===== src/rtl/tl_pkg.sv =====
// rtl/tl_pkg.sv - phase codes, lamp encodings and BCD helpers for the traffic phase scheduler
package tl_pkg;

    typedef enum logic [2:0] {
        PH_NS_G,
        PH_NS_Y,
        PH_CLR,
        PH_EW_G,
        PH_EW_Y
    } phase_e;

    localparam logic [7:0] CODE_NS_G = 8'h00;
    localparam logic [7:0] CODE_NS_Y = 8'h01;
    localparam logic [7:0] CODE_CLR  = 8'hAA;
    localparam logic [7:0] CODE_EW_G = 8'h11;
    localparam logic [7:0] CODE_EW_Y = 8'h10;
    localparam logic [7:0] CODE_HOLD = 8'hEE;

    // {ew_r, ew_y, ew_g, ns_r, ns_y, ns_g}
    localparam logic [5:0] LAMP_NS_G = 6'b100_001;
    localparam logic [5:0] LAMP_NS_Y = 6'b100_010;
    localparam logic [5:0] LAMP_CLR  = 6'b100_100;
    localparam logic [5:0] LAMP_EW_G = 6'b001_100;
    localparam logic [5:0] LAMP_EW_Y = 6'b010_100;

    function automatic logic [7:0] phase_code(input phase_e p);
        case (p)
            PH_NS_G: phase_code = CODE_NS_G;
            PH_NS_Y: phase_code = CODE_NS_Y;
            PH_EW_G: phase_code = CODE_EW_G;
            PH_EW_Y: phase_code = CODE_EW_Y;
            default: phase_code = CODE_CLR;
        endcase
    endfunction

    function automatic logic [5:0] phase_lamp(input phase_e p);
        case (p)
            PH_NS_G: phase_lamp = LAMP_NS_G;
            PH_NS_Y: phase_lamp = LAMP_NS_Y;
            PH_EW_G: phase_lamp = LAMP_EW_G;
            PH_EW_Y: phase_lamp = LAMP_EW_Y;
            default: phase_lamp = LAMP_CLR;
        endcase
    endfunction

    // Two-digit BCD decrement that saturates at 00.
    function automatic logic [7:0] bcd_dec8(input logic [7:0] v);
        if (v == 8'h00) begin
            bcd_dec8 = 8'h00;
        end else if (v[3:0] == 4'd0) begin
            bcd_dec8 = {v[7:4] - 4'd1, 4'd9};
        end else begin
            bcd_dec8 = {v[7:4], v[3:0] - 4'd1};
        end
    endfunction

    function automatic logic [7:0] to_bcd8(input int unsigned n);
        to_bcd8 = {4'(n / 10), 4'(n % 10)};
    endfunction

endpackage


===== src/rtl/tl_bcd_down.sv =====
// rtl/tl_bcd_down.sv - two-digit BCD down-counter with load, hold, decrement enable and zero flag
module tl_bcd_down
    import tl_pkg::*;
#(
    parameter logic [7:0] RESET_VAL = 8'h00
) (
    input  logic       clk_i,
    input  logic       reset_i,
    input  logic       load_i,
    input  logic [7:0] load_val_i,
    input  logic       hold_i,
    input  logic       dec_i,
    output logic [7:0] count_o,
    output logic [7:0] count_d_o,
    output logic       zero_o
);

    logic [7:0] count_q;
    logic [7:0] count_d;

    always_comb begin
        count_d = count_q;
        if (load_i) begin
            count_d = load_val_i;
        end else if (dec_i && !hold_i) begin
            count_d = bcd_dec8(count_q);
        end
    end

    always_ff @(posedge clk_i) begin
        if (reset_i) begin
            count_q <= RESET_VAL;
        end else begin
            count_q <= count_d;
        end
    end

    assign count_o   = count_q;
    assign count_d_o = count_d;
    assign zero_o    = (count_q == 8'h00);

endmodule


===== src/rtl/traffic_phase_scheduler.sv =====
// rtl/traffic_phase_scheduler.sv - NS/EW phase sequencer with pedestrian cut and emergency preempt
// Optional feature macro: TL_PED_EN (pedestrian latches and green truncation).
module traffic_phase_scheduler
    import tl_pkg::*;
#(
    parameter int unsigned GREEN_S   = 9,
    parameter int unsigned YELLOW_S  = 4,
    parameter int unsigned CLEAR_S   = 1,
    parameter int unsigned PED_CUT_S = 3
) (
    input  logic        clk_50MHz,
    input  logic        reset,
    input  logic        tick_1hz,
    input  logic        ped_req_ns,
    input  logic        ped_req_ew,
    input  logic        emerg_req,
    input  logic        emerg_dir,
    output logic [5:0]  light,
    output logic        flash_en,
    output logic [15:0] total_state
);

    localparam logic [7:0] GREEN_BCD  = to_bcd8(GREEN_S - 1);
    localparam logic [7:0] YELLOW_BCD = to_bcd8(YELLOW_S - 1);
    localparam logic [7:0] CLEAR_BCD  = to_bcd8(CLEAR_S - 1);
    localparam logic [7:0] CUT_BCD    = to_bcd8(PED_CUT_S - 1);

    phase_e      phase_q, phase_d;
    logic        next_dir_q, next_dir_d;
    logic        hold_q, hold_d;
    logic        cnt_load, cnt_dec;
    logic [7:0]  cnt_load_val;
    logic [7:0]  cnt_q, cnt_d;
    logic        cnt_zero;
    logic        in_green, green_dir;
    logic        ped_hit, ped_cut;
    logic [5:0]  light_d;
    logic        flash_d;
    logic [15:0] total_d;

    tl_bcd_down #(
        .RESET_VAL (CLEAR_BCD)
    ) u_cnt (
        .clk_i      (clk_50MHz),
        .reset_i    (reset),
        .load_i     (cnt_load),
        .load_val_i (cnt_load_val),
        .hold_i     (hold_d),
        .dec_i      (cnt_dec),
        .count_o    (cnt_q),
        .count_d_o  (cnt_d),
        .zero_o     (cnt_zero)
    );

    assign in_green  = (phase_q == PH_NS_G) || (phase_q == PH_EW_G);
    assign green_dir = (phase_q == PH_EW_G);
    assign ped_cut   = ped_hit && (cnt_q > CUT_BCD);

`ifdef TL_PED_EN
    logic ped_ns_q, ped_ns_d;
    logic ped_ew_q, ped_ew_d;
    logic ns_entry, ew_entry;

    assign ns_entry = tick_1hz && (phase_d == PH_NS_G) && (phase_q != PH_NS_G);
    assign ew_entry = tick_1hz && (phase_d == PH_EW_G) && (phase_q != PH_EW_G);
    // A press on the entry cycle itself survives, so it serves the next cycle.
    assign ped_ns_d = (ped_ns_q && !ns_entry) || ped_req_ns;
    assign ped_ew_d = (ped_ew_q && !ew_entry) || ped_req_ew;
    assign ped_hit  = ((phase_q == PH_EW_G) && ped_ns_q) || ((phase_q == PH_NS_G) && ped_ew_q);

    always_ff @(posedge clk_50MHz) begin
        if (reset) begin
            ped_ns_q <= 1'b0;
            ped_ew_q <= 1'b0;
        end else begin
            ped_ns_q <= ped_ns_d;
            ped_ew_q <= ped_ew_d;
        end
    end
`else
    logic unused_ped;
    assign unused_ped = ped_req_ns ^ ped_req_ew;
    assign ped_hit    = 1'b0;
`endif

    always_ff @(posedge clk_50MHz) begin
        if (reset) begin
            phase_q     <= PH_CLR;
            next_dir_q  <= 1'b0;
            hold_q      <= 1'b0;
            light       <= LAMP_CLR;
            flash_en    <= 1'b0;
            total_state <= {CODE_CLR, CLEAR_BCD};
        end else begin
            phase_q     <= phase_d;
            next_dir_q  <= next_dir_d;
            hold_q      <= hold_d;
            light       <= light_d;
            flash_en    <= flash_d;
            total_state <= total_d;
        end
    end

    always_comb begin
        phase_d      = phase_q;
        next_dir_d   = next_dir_q;
        hold_d       = hold_q;
        cnt_load     = 1'b0;
        cnt_load_val = 8'h00;
        cnt_dec      = 1'b0;
        if (tick_1hz) begin
            if (in_green) begin
                if (emerg_req && (emerg_dir == green_dir)) begin
                    hold_d = 1'b1;
                end else if (emerg_req) begin
                    hold_d       = 1'b0;
                    phase_d      = green_dir ? PH_EW_Y : PH_NS_Y;
                    cnt_load     = 1'b1;
                    cnt_load_val = YELLOW_BCD;
                end else if (hold_q) begin
                    // Release tick only unfreezes; counting resumes next tick.
                    hold_d = 1'b0;
                end else if (cnt_zero) begin
                    phase_d      = green_dir ? PH_EW_Y : PH_NS_Y;
                    cnt_load     = 1'b1;
                    cnt_load_val = YELLOW_BCD;
                end else if (ped_cut) begin
                    cnt_load     = 1'b1;
                    cnt_load_val = CUT_BCD;
                end else begin
                    cnt_dec = 1'b1;
                end
            end else if (phase_q == PH_CLR) begin
                if (cnt_zero) begin
                    cnt_load     = 1'b1;
                    cnt_load_val = GREEN_BCD;
                    // next_dir tracks the served green so the following CLR toggle hands over.
                    if (emerg_req) begin
                        phase_d    = emerg_dir ? PH_EW_G : PH_NS_G;
                        next_dir_d = emerg_dir;
                    end else begin
                        phase_d = next_dir_q ? PH_EW_G : PH_NS_G;
                    end
                end else begin
                    cnt_dec = 1'b1;
                end
            end else begin
                if (cnt_zero) begin
                    phase_d      = PH_CLR;
                    next_dir_d   = !next_dir_q;
                    cnt_load     = 1'b1;
                    cnt_load_val = CLEAR_BCD;
                end else begin
                    cnt_dec = 1'b1;
                end
            end
        end
    end

    always_comb begin
        light_d = phase_lamp(phase_d);
        flash_d = ((phase_d == PH_NS_G) || (phase_d == PH_EW_G)) && (cnt_d < 8'h03) && !hold_d;
        total_d = {phase_code(phase_d), hold_d ? CODE_HOLD : cnt_d};
    end

endmodule


===== config.mk =====
export PLATFORM = asap7
export DESIGN_NAME = traffic_phase_scheduler
export DESIGN_NICKNAME = d
export VERILOG_FILES = /design/src/rtl/tl_pkg.sv /design/src/rtl/tl_bcd_down.sv /design/src/rtl/traffic_phase_scheduler.sv
export SDC_FILE = /design/constraint.sdc
export NUM_CORES = 1
export LEC_CHECK = 0
export BUFFER_PORTS_ARGS = -buffer_cell BUFx2_ASAP7_75t_R
export CORE_UTILIZATION = 40
export CORNER = BC
export DETAILED_ROUTE_END_ITERATION = 16
export SLEW_MARGIN = 10
export SYNTH_ARGS = -nofsm -noshare
export SYNTH_HDL_FRONTEND = slang
export SYNTH_SLANG_ARGS = --single-unit
export TNS_END_PERCENT = 5

===== constraint.sdc =====
# times in ps, capacitances in fF
create_clock -name clk_50MHz -period 470 [get_ports clk_50MHz]
set_input_delay 47 -clock clk_50MHz [delete_from_list [all_inputs] [get_ports clk_50MHz]]
set_output_delay 47 -clock clk_50MHz [all_outputs]
set_load 5 [all_outputs]

==> results of run 1 <==
## critical path, stage by stage (launching register included)
cell and delay, ps:
DFFHQNx1_ASAP7_75t_R 61, INVx1_ASAP7_75t_R 24, OR4x2_ASAP7_75t_R 33, OA211x2_ASAP7_75t_R 43, NAND2x2_ASAP7_75t_R 19, AO21x2_ASAP7_75t_R 21, AND5x2_ASAP7_75t_R 30, AND5x2_ASAP7_75t_R 26
## metrics by stage
step,hold slack [ps],utilization (%)
final,33.99,46.30
after global routing,33.70,46.30
after CTS,33.94,46.30
after detailed placement,46.52,45.09
after global placement,46.60,45.09
after floorplan,44.77,-
## logic make-up (layout without fill, tap and decap cells)
group	after synthesis	in the layout	synth area share [%]
AND/OR/NAND/NOR	76	76	31.92
buffers and inverters	43	60	10.86
AO/OA/AOI/OAI	31	31	15.39
flip-flops	31	31	36.99
XOR/XNOR	7	7	4.654
other	1	2	0.1790
## synth_stat cells (2+ instances only)
master	count	share of area, %
XNOR2x2_ASAP7_75t_R	4	2.6
AND4x1_ASAP7_75t_R	3	1.3
OR3x1_ASAP7_75t_R	3	1.1
BUFx2_ASAP7_75t_R	8	2.4
NOR2x1_ASAP7_75t_R	11	3.9
NAND2x1_ASAP7_75t_R	12	4.3
INVx1_ASAP7_75t_R	28	5.0
AND4x2_ASAP7_75t_R	5	2.4
BUFx3_ASAP7_75t_R	3	1.1
AOI21x1_ASAP7_75t_R	4	1.9
AND2x2_ASAP7_75t_R	12	4.3
OR2x2_ASAP7_75t_R	7	2.5
NAND3x1_ASAP7_75t_R	2	1.3
AO21x2_ASAP7_75t_R	2	0.84
OA21x2_ASAP7_75t_R	5	2.1
AND5x2_ASAP7_75t_R	2	2.4
OR3x4_ASAP7_75t_R	2	1.1
OA22x2_ASAP7_75t_R	2	1.2
DFFHQNx1_ASAP7_75t_R	31	37
AO21x1_ASAP7_75t_R	9	3.2
AO221x2_ASAP7_75t_R	2	1.3
AND5x1_ASAP7_75t_R	4	1.9
AOI211x1_ASAP7_75t_R	2	1.4
OR4x1_ASAP7_75t_R	2	0.84
XOR2x2_ASAP7_75t_R	2	1.3
OA211x2_ASAP7_75t_R	2	0.95
BUFx6f_ASAP7_75t_R	4	2.4
AND3x1_ASAP7_75t_R	7	2.5
## registers in the layout, indices dropped and copies added, names as in the netlist
register and flops:
total_state 11, u_cnt.count_o 8, phase_q 3, light 6, next_dir_q 1, flash_en 1
hold_q 1
## power breakdown
part	switching, mW	internal (mW)	total [mW]	leakage [nW]
registers	0.0237	0.158	0.181	4.95
logic	0.187	0.173	0.360	11.6
clock network	0.0327	0.0337	0.0665	0.533
total	0.244	0.364	0.608	17.1
## layout by cell type (no fill, tap or decap), types with 5 or more instances in the layout
master	Yosys	layout
DFFHQNx1_ASAP7_75t_R	31	31
BUFx2_ASAP7_75t_R	8	30
INVx1_ASAP7_75t_R	28	28
NAND2x1_ASAP7_75t_R	12	12
AND2x2_ASAP7_75t_R	12	12
NOR2x1_ASAP7_75t_R	11	11
AO21x1_ASAP7_75t_R	9	9
AND3x1_ASAP7_75t_R	7	7
OR2x2_ASAP7_75t_R	7	7
AND4x2_ASAP7_75t_R	5	5
OA21x2_ASAP7_75t_R	5	5
## final cells by class
type                       instances  area, sq um
tie                                2      0.08748
clock buffer                       7       0.7144
timing repair buffer              25        1.823
tap                               56        1.633
fill                             302        31.57
inverter                          28        1.225
multi-input combinational        114        12.70
sequential                        31        9.040
## worst max path at each step
stage	end	cells past startpoint	slack, ps	startpoint
after floorplan	flash_en	7	218	u_cnt.count_o[0]
final	flash_en	7	202	phase_q[2]
after detailed placement	flash_en	7	200	phase_q[0]
after CTS	flash_en	7	202	phase_q[2]
after global placement	flash_en	7	198	phase_q[0]
after global routing	flash_en	7	196	phase_q[2]
## per-layer routing
metal	track usage (%)	wire, um
M6	0	0
M4	1.873	30
M2	10.89	152
M7	0	0
M5	1.735	11
M3	9.962	180
==> flow_metrics.tcl, run 1 <==
set metrics [dict create \
    outcome "complete, no violations" \
    cp_data_required_time_ps 498 \
    dr.first_iter.drc_count 59 \
    antennaDiodeCount 0 \
    end_kind "register" \
    finalWorstSetupSlack_ps 201.7 \
    drt-vias-per-instance 5.795 \
    async_reset_ff_share_pct 0 \
    num_io_pins 30 \
    max-cap-violations 0 \
    area_growth_syn_to_layout_pct 11.40 \
    timing.slew.headroom_pct 72.35 \
    endpoint_of_the_worst_slack_reg_to_reg_timing_path "flash_en" \
    worstHoldPathCells 2 \
    synth_cell_type_count 37 \
    achievable-frequency_ghz 3.727 \
    fraction_of_final_layout_cells_with_drive_strength_greater_than_1_pct 40.58 \
    grt_first_pass_wirelength_um 625 \
    hp_start "reset" \
    die_height_um 9.816 \
    core-area_sq_um 58.79 \
    clk_transition_reported_paths_ps 20 \
    first_global_vias 1450 \
    worst-slew-pin-transition_ps 88.48 \
    worst-r2r-setup-slack_ps 202 \
    die_w_um 9.816 \
    synth.yosys.warnings 1 \
    cts-buffers-inserted 5 \
    setup_viol 0 \
    min-delay-path-class "in2reg" \
    clkLatencyLatePin_ps 36 \
    slew_violations 0 \
    report.power.total_mw 0.6078 \
    cell_count_after_placement 256 \
    predominant_post_synthesis_flop_cell "DFFHQNx1_ASAP7_75t_R" \
    totalNegativeSetupSlack_ps 0 \
    worst-r2r-cell-count 7 \
    synthCells 189 \
    detail-route-antenna-nets 0 \
    starting_density_of_the_core_pct 41.57 \
    period_minus_slack_ps 268.3 \
    rsz_0062_raised_after_global_routing "no" \
    buffer_ports.inserted 25 \
    detail_route.drc_violations 0 \
    vdd_ir_drop_max_uv 4270 \
    layout_worst_path_cycle_share_pct 57.09 \
    pre_cts_ws_ps 200.2 \
    timing.critical_path.from_type "register" \
    overall_global_routing_usage_pct 5.028 \
    clock_tree.htree_level_count 2 \
    cellLeakagePower_nw 17.08 \
    synthesis.area_sq_um 24.44 \
    worstPathArrival_ps 297 \
    synth_sequential_area_ratio_pct 36.99 \
    synth_seq_cells 31 \
    finish.instance_area_sq_um 27.22 \
    design.die.area_sq_um 96.35 \
    cts_hold_buf 0 \
    timing.setup.critical_path_class "reg2reg" \
    detail_route.wirelength_um 374 \
    place_hpwl_um 296.3 \
    place_congestion 0.4983 \
    hold_violations 0 \
    firstDrtPassIters 4 \
    detail_route.wl_per_cell_um 1.422 \
    cts_resized 0 \
    vias 1524 \
    worst_clock_skew_ps 2.919 \
    place_area_sq_um 26.51 \
    min_to "total_state[12]" \
    rows 28 \
    tritoncts "built" \
    design.final.nets 214 \
    pwr_density_cell_mw_per_mm2 22330 \
    grt_start_max_net_pins 16 \
    largest_fanout_on_the_critical_path 12 \
    cts.root.buffer_cell "BUFx2_ASAP7_75t_R" \
    r2r_start "phase_q[2]" \
    grt.overflow.total 0 \
    cts_buffer_depth 2 \
    layout.cells.non_filler 263 \
    per_instance_average_area_after_synthesis_sq_um 0.1293 \
    numClockSinks 31 \
    postcts_setup_bufs 0 \
]
Power figures use the tool's default switching activity.
==> inputs of run 2 (changes only) <==
ABC_AREA = 1   (was default)
clock period = 230 ps   (was 470 ps; I/O delays follow)
==> run 2 against run 1 <==
  * Register-to-register slack worse by 200 ps
  * Via count up 23%
  * Maximum frequency up 18%
  * Sequential power up 110%
  * Die area up 7.1%
  * First-iteration DRC count down 80%
  * Utilization up 7.6 points
  * Final area up 25%
  * Critical path type unchanged
  * Critical endpoint unchanged
==> flow_metrics.tcl, run 2 <==
set metrics [dict create \
    clk_transition_reported_paths_ps 21 \
    numClockSinks 31 \
    endpoint_of_the_worst_slack_reg_to_reg_timing_path "flash_en" \
    timing.slew.headroom_pct 82.07 \
    hold_violations 0 \
    synthSimpleGateAreaFrac_pct 30.43 \
    starting_density_of_the_core_pct 42.00 \
    grt.overflow.total 0 \
    pwr_density_cell_mw_per_mm2 51200 \
    synthCells 228 \
    grt_start_max_net_pins 12 \
    worst-r2r-cell-count 13 \
    main_combinational_cell_family_by_area_after_synthesis "simple AND/OR/NAND/NOR gates" \
    achievable-frequency_ghz 4.400 \
    synth-compound-area-share_pct 22.33 \
    design.die.area_sq_um 103.2 \
    die_w_um 10.16 \
    detail_route.wl_per_cell_um 1.327 \
    predominant_post_synthesis_flop_cell "DFFHQNx1_ASAP7_75t_R" \
    end_kind "register" \
    cellLeakagePower_nw 22.98 \
    synthAdderAreaFrac_pct 0 \
    grt_first_pass_wirelength_um 737 \
    synth_sequential_area_ratio_pct 33.94 \
    tritoncts "built" \
    cp_data_required_time_ps 259 \
    overall_global_routing_usage_pct 5.639 \
    detail_route.wirelength_um 467 \
    area_growth_syn_to_layout_pct 28.24 \
    critical_path.endpoint "flash_en" \
    first_global_vias 1722 \
    synth_cell_type_count 28 \
    rsz_0062_raised_after_global_routing "yes" \
    synth_seq_cells 31 \
    antennaDiodeCount 0 \
    post_synth_xor_area_fraction_pct 1.806 \
    outcome "complete, no violations" \
    core-area_sq_um 63.42 \
    layout_worst_path_cycle_share_pct 98.81 \
    setup_viol 0 \
    cts_buffer_depth 2 \
    fraction_of_final_layout_cells_with_drive_strength_greater_than_1_pct 39.46 \
    period_minus_slack_ps 227.3 \
    cp-startpoint "phase_q[1]" \
    worst-slew-pin-transition_ps 57.37 \
    firstDrtPassIters 2 \
    cell_count_after_placement 326 \
    worstHoldPathCells 2 \
    detail-route-antenna-nets 0 \
    clkLatencyLatePin_ps 36 \
    final_common_cell "INVx1_ASAP7_75t_R" \
    final_cell_mix "INVx1_ASAP7_75t_R, BUFx3_ASAP7_75t_R, NOR2x1_ASAP7_75t_R, BUFx2_ASAP7_75t_R, DFFHQNx1_ASAP7_75t_R" \
    async_reset_ff_share_pct 0 \
    synthesis.area_sq_um 26.64 \
    num_io_pins 30 \
    design.final.nets 300 \
    dr.first_iter.drc_count 12 \
    place_congestion 0.5498 \
    max-cap-violations 0 \
    largest_fanout_on_the_critical_path 8 \
    synth.yosys.warnings 1 \
    cts.root.buffer_cell "BUFx2_ASAP7_75t_R" \
    buffer_ports.inserted 25 \
    min-delay-path-class "in2reg" \
    per_instance_average_area_after_synthesis_sq_um 0.1168 \
    slew_violations 0 \
    vias 1882 \
    synth_most_common_cell "INVx1_ASAP7_75t_R" \
    totalNegativeSetupSlack_ps 0 \
    die_height_um 10.16 \
    layout.cells.non_filler 352 \
    rows 29 \
    r2r_start "phase_q[1]" \
    max_flop_register "total_state" \
    clock_tree.htree_level_count 2 \
    drt-vias-per-instance 5.347 \
    flip_flop_count_of_the_largest_register_after_layout 11 \
    worst-r2r-setup-slack_ps 3 \
    synthDominantCellAreaShare_pct 33.94 \
    cts-buffers-inserted 5 \
    nFillCells 352 \
    most_frequent_cells_after_synthesis "INVx1_ASAP7_75t_R, NOR2x1_ASAP7_75t_R, DFFHQNx1_ASAP7_75t_R, NAND2x1_ASAP7_75t_R, OAI21x1_ASAP7_75t_R" \
    vdd_ir_drop_max_uv 8187 \
    worst_clock_skew_ps 2.476 \
    synth_area_leaders "DFFHQNx1_ASAP7_75t_R, NOR2x1_ASAP7_75t_R, OAI21x1_ASAP7_75t_R" \
    detail_route.drc_violations 0 \
    synth_area_leader_cell "DFFHQNx1_ASAP7_75t_R" \
    timing.setup.critical_path_class "reg2reg" \
    timing.critical_path.from_type "register" \
    worstPathArrival_ps 256 \
    place_hpwl_um 367.5 \
]
run 2: cell count changes after synthesis, moves of 4 or more:
cell and change:
INVx1_ASAP7_75t_R +11, AND5x1_ASAP7_75t_R -4, AOI21x1_ASAP7_75t_R +10, AND3x1_ASAP7_75t_R -5
AO21x1_ASAP7_75t_R +6, OAI21x1_ASAP7_75t_R +18, OR2x2_ASAP7_75t_R -6, NOR2x1_ASAP7_75t_R +21
NOR2x2_ASAP7_75t_R +4, NAND2x1_ASAP7_75t_R +11, AND4x2_ASAP7_75t_R -5, INVx2_ASAP7_75t_R +4
run 2: how the worst min path moves through the flow:
| stage | from | endpoint | slack, ps |
|---|---|---|---|
| floorplan | tick_1hz | phase_q[2] | 32 |
| finish | reset | phase_q[0] | 12 |
| global placement | reset | u_cnt.count_o[0] | 52 |
| global route | reset | u_cnt.count_o[0] | 10 |
| CTS | reset | u_cnt.count_o[0] | 10 |
| detailed placement | reset | u_cnt.count_o[0] | 52 |
run 2: cells by family (layout without fill, tap and decap cells):
group / Yosys count / in the layout
AO/OA/AOI/OAI: 55 / 55
XOR/XNOR: 3 / 3
buffers and inverters: 55 / 120
flip-flops: 31 / 31
other: 1 / 2
AND/OR/NAND/NOR: 83 / 83
run 2: routing by layer:
layer | global-route usage [%] | up-vias | wire length (um)
M5 | 1.217 | 0 | 12
M7 | 0 | - | 0
M4 | 2.417 | 17 | 34
M1 | - | 820 | -
M2 | 12.16 | 975 | 184
M3 | 11.55 | 70 | 235
M6 | 0 | 0 | 0
run 2: power by group:
group / internal [mW] / total, mW / switching, mW
clock: 0.0694 / 0.136 / 0.0670
sequential: 0.341 / 0.377 / 0.0359
combinational: 0.541 / 1.24 / 0.695
run 2: final cells by class:
cell class | count | area, sq um | area share, %
clock buffers | 8 | 0.7436 | 2.177
multi-input cells | 141 | 14.54 | 42.55
flip-flops and latches | 31 | 9.054 | 26.50
inverters | 45 | 2.143 | 6.274
well taps | 58 | 1.691 | 4.951
tie cells | 2 | 0.08748 | 0.2561
repair buffers | 67 | 5.905 | 17.29
run 2: what timing repair did:
item | 4_1_cts | 5_1_grt
hold buffers | 0 | 0
resized for setup | 0 | 8
setup buffers | 0 | 18
setup endpoints to repair | 0 | 9
run 2: metrics by stage:
step                hold slack [ps]  instance area, sq um  util (%)  setup slack, ps  power (mW)
detailed placement            51.52                 31.61     49.84            1.458       1.504
floorplan                     31.99                 26.68         -           -14.00       1.275
global route                  9.982                 34.16     53.86           -3.793       1.815
global placement              52.14                 31.61     49.84           0.6238       1.502
finish                        12.16                 34.16     53.86            2.733       1.749
CTS                           10.36                 32.35     51.01            3.066       1.636
run 2: worst max-delay path, stage by stage, from the launching register on:
cell and delay [ps]:
DFFHQNx1_ASAP7_75t_R 41, BUFx6f_ASAP7_75t_R 18, BUFx3_ASAP7_75t_R 15, NAND3x1_ASAP7_75t_R 8
AOI21x1_ASAP7_75t_R 13, OAI21x1_ASAP7_75t_R 15, BUFx3_ASAP7_75t_R 17, BUFx6f_ASAP7_75t_R 13
OAI21x1_ASAP7_75t_R 14, INVx2_ASAP7_75t_R 14, BUFx3_ASAP7_75t_R 17, AOI21x1_ASAP7_75t_R 13
OAI21x1_ASAP7_75t_R 11, NOR2x1_ASAP7_75t_R 9
==> inputs of run 3 (changes only) <==
CORE_ASPECT_RATIO = 1.25   (was default)
==> run 3 against run 2 <==
  * First-iteration DRC count rose by 110%
  * Via count down 3.9%
  * Maximum frequency increased by 1.0%
  * Register-to-register slack improved by 2 ps
  * Final area decreased by 4.0%
  * Global-route usage about the same
  * Flip-flop and latch count is the same
  * Power decreased by 5.6%
  * Sequential share of layout area rose by 1.1 points
  * Clock power about the same
  * Die area increased by 0.19%
  * Utilization down 3.0 points
==> flow_metrics.tcl, run 3 (synthesis results as in run 2) <==
set metrics [dict create \
    period_minus_slack_ps 225.0 \
    cts.root.buffer_cell "BUFx2_ASAP7_75t_R" \
    wl_m3_um 237 \
    timing.setup.critical_path_class "reg2reg" \
    drt-vias-per-instance 5.271 \
    hold_violations 0 \
    first_global_vias 1735 \
    rsz_0062_raised_after_global_routing "yes" \
    numClockSinks 31 \
    setup_viol 0 \
    finish.instance_area_sq_um 32.79 \
    die_height_um 11.12 \
    rows 33 \
    buffer_ports.inserted 25 \
    final_common_cell "INVx1_ASAP7_75t_R" \
    place_congestion 0.5410 \
    grt_first_pass_wirelength_um 747 \
    detail-route-antenna-nets 0 \
    slew_violations 0 \
    wl_m2_um 167 \
    worst-slew-pin-transition_ps 61.57 \
    vias 1808 \
    max_flop_register "total_state" \
    tritoncts "built" \
    detail_route.wl_per_cell_um 1.292 \
    area_growth_syn_to_layout_pct 23.10 \
    grt_start_max_net_pins 12 \
    cellLeakagePower_nw 21.25 \
    vdd_ir_drop_max_uv 7475 \
    timing.critical_path.from_type "register" \
    cts_buffer_depth 2 \
    final_cell_mix "INVx1_ASAP7_75t_R, NOR2x1_ASAP7_75t_R, BUFx2_ASAP7_75t_R, DFFHQNx1_ASAP7_75t_R, NAND2x1_ASAP7_75t_R" \
    clkLatencyLatePin_ps 37 \
    largest_fanout_on_the_critical_path 7 \
    clock_tree.htree_level_count 2 \
    cts-buffers-inserted 5 \
    die_w_um 9.298 \
    clk_transition_reported_paths_ps 22 \
    max-cap-violations 0 \
    detail_route.wirelength_um 443 \
    firstDrtPassIters 4 \
    dr.first_iter.drc_count 25 \
    starting_density_of_the_core_pct 41.32 \
    uppermost_layer_routed "M5" \
    fraction_of_final_layout_cells_with_drive_strength_greater_than_1_pct 35.74 \
    flip_flop_count_of_the_largest_register_after_layout 11 \
    outcome "complete, no violations" \
    grt.overflow.total 0 \
    totalNegativeSetupSlack_ps 0 \
    m4WireLength_um 23 \
    detail_route.drc_violations 0 \
    worstPathArrival_ps 256 \
    design.final.nets 284 \
    design.die.area_sq_um 103.4 \
    cp_data_required_time_ps 261 \
    pwr_density_cell_mw_per_mm2 50350 \
    place_area_sq_um 31.76 \
    min-delay-path-class "in2reg" \
    num_io_pins 30 \
    core-area_sq_um 64.47 \
    timing.slew.headroom_pct 80.76 \
    cell_count_after_placement 333 \
    overall_global_routing_usage_pct 5.677 \
    antennaDiodeCount 0 \
    place_hpwl_um 367.3 \
    hold_slack_ps 10.03 \
    layout.cells.non_filler 343 \
    achievable-frequency_ghz 4.444 \
    end_kind "register" \
    worst_clock_skew_ps 3.114 \
    report.power.total_mw 1.651 \
    layout_worst_path_cycle_share_pct 97.83 \
]
==> run 3: cell count changes in the layout (fill, tap and decap cells not counted) <==
cell                delta
BUFx6f_ASAP7_75t_R     -3
BUFx2_ASAP7_75t_R      -2
BUFx4f_ASAP7_75t_R     +1
BUFx3_ASAP7_75t_R     -13
==> run 3: metrics by stage <==
step | utilization (%) | worst slack [ps]
floorplan | - | -14.00
global placement | 49.25 | 1.149
detailed placement | 49.25 | 0.3732
CTS | 50.36 | 2.667
global route | 50.86 | -5.496
finish | 50.86 | 4.980
==> run 3: layer usage <==
layer  up-vias  track usage, %
M4          24           2.123
M3          55           12.76
M1         787               -
M6           0               0
M7           -               0
M2         942           10.67
M5           0           1.800
==> run 3: final cells by class <==
type | instances | area (sq um)
multi-input cells | 141 | 14.54
repair buffers | 51 | 4.330
inverters | 45 | 2.143
well taps | 66 | 1.925
flip-flops and latches | 31 | 9.054
clock buffers | 7 | 0.7144
tie cells | 2 | 0.08748
fillers | 388 | 31.68
==> run 3: final timing paths <==
path | to | startpoint | cells past startpoint | slack (ps)
min reg2reg | u_cnt.count_o[7] | u_cnt.count_o[7] | 3 | 54
max reg2reg | flash_en | phase_q[0] | 13 | 5
max | flash_en | phase_q[0] | 13 | 5
min | u_cnt.count_o[0] | reset | 2 | 10
==> run 3: report_power, final <==
part / switching, mW / internal [mW] / leakage (nW) / total (mW)
clock: 0.0694 / 0.0689 / 0.533 / 0.138
sequential: 0.0348 / 0.341 / 5.00 / 0.376
combinational: 0.675 / 0.462 / 15.7 / 1.14
total: 0.780 / 0.871 / 21.2 / 1.65
==> run 3: critical path, cell delays in order (launching register included) <==
cell	delay, ps
DFFHQNx1_ASAP7_75t_R	40
BUFx6f_ASAP7_75t_R	19
NOR2x2_ASAP7_75t_R	10
NAND2x2_ASAP7_75t_R	11
AOI21x1_ASAP7_75t_R	18
OAI21x1_ASAP7_75t_R	16
BUFx6f_ASAP7_75t_R	18
OAI21x1_ASAP7_75t_R	14
INVx2_ASAP7_75t_R	17
AOI21x1_ASAP7_75t_R	17
NAND2x1_ASAP7_75t_R	9
NOR2x1_ASAP7_75t_R	10
NAND2x1_ASAP7_75t_R	8
NOR2x1_ASAP7_75t_R	8
==> run 3: timing repair <==
item                       in CTS  in global routing
hold buffers                    0                  0
setup endpoints to repair       0                  8
hold endpoints to repair        0                  0
setup buffers                   0                  3
resized for setup               0                  4
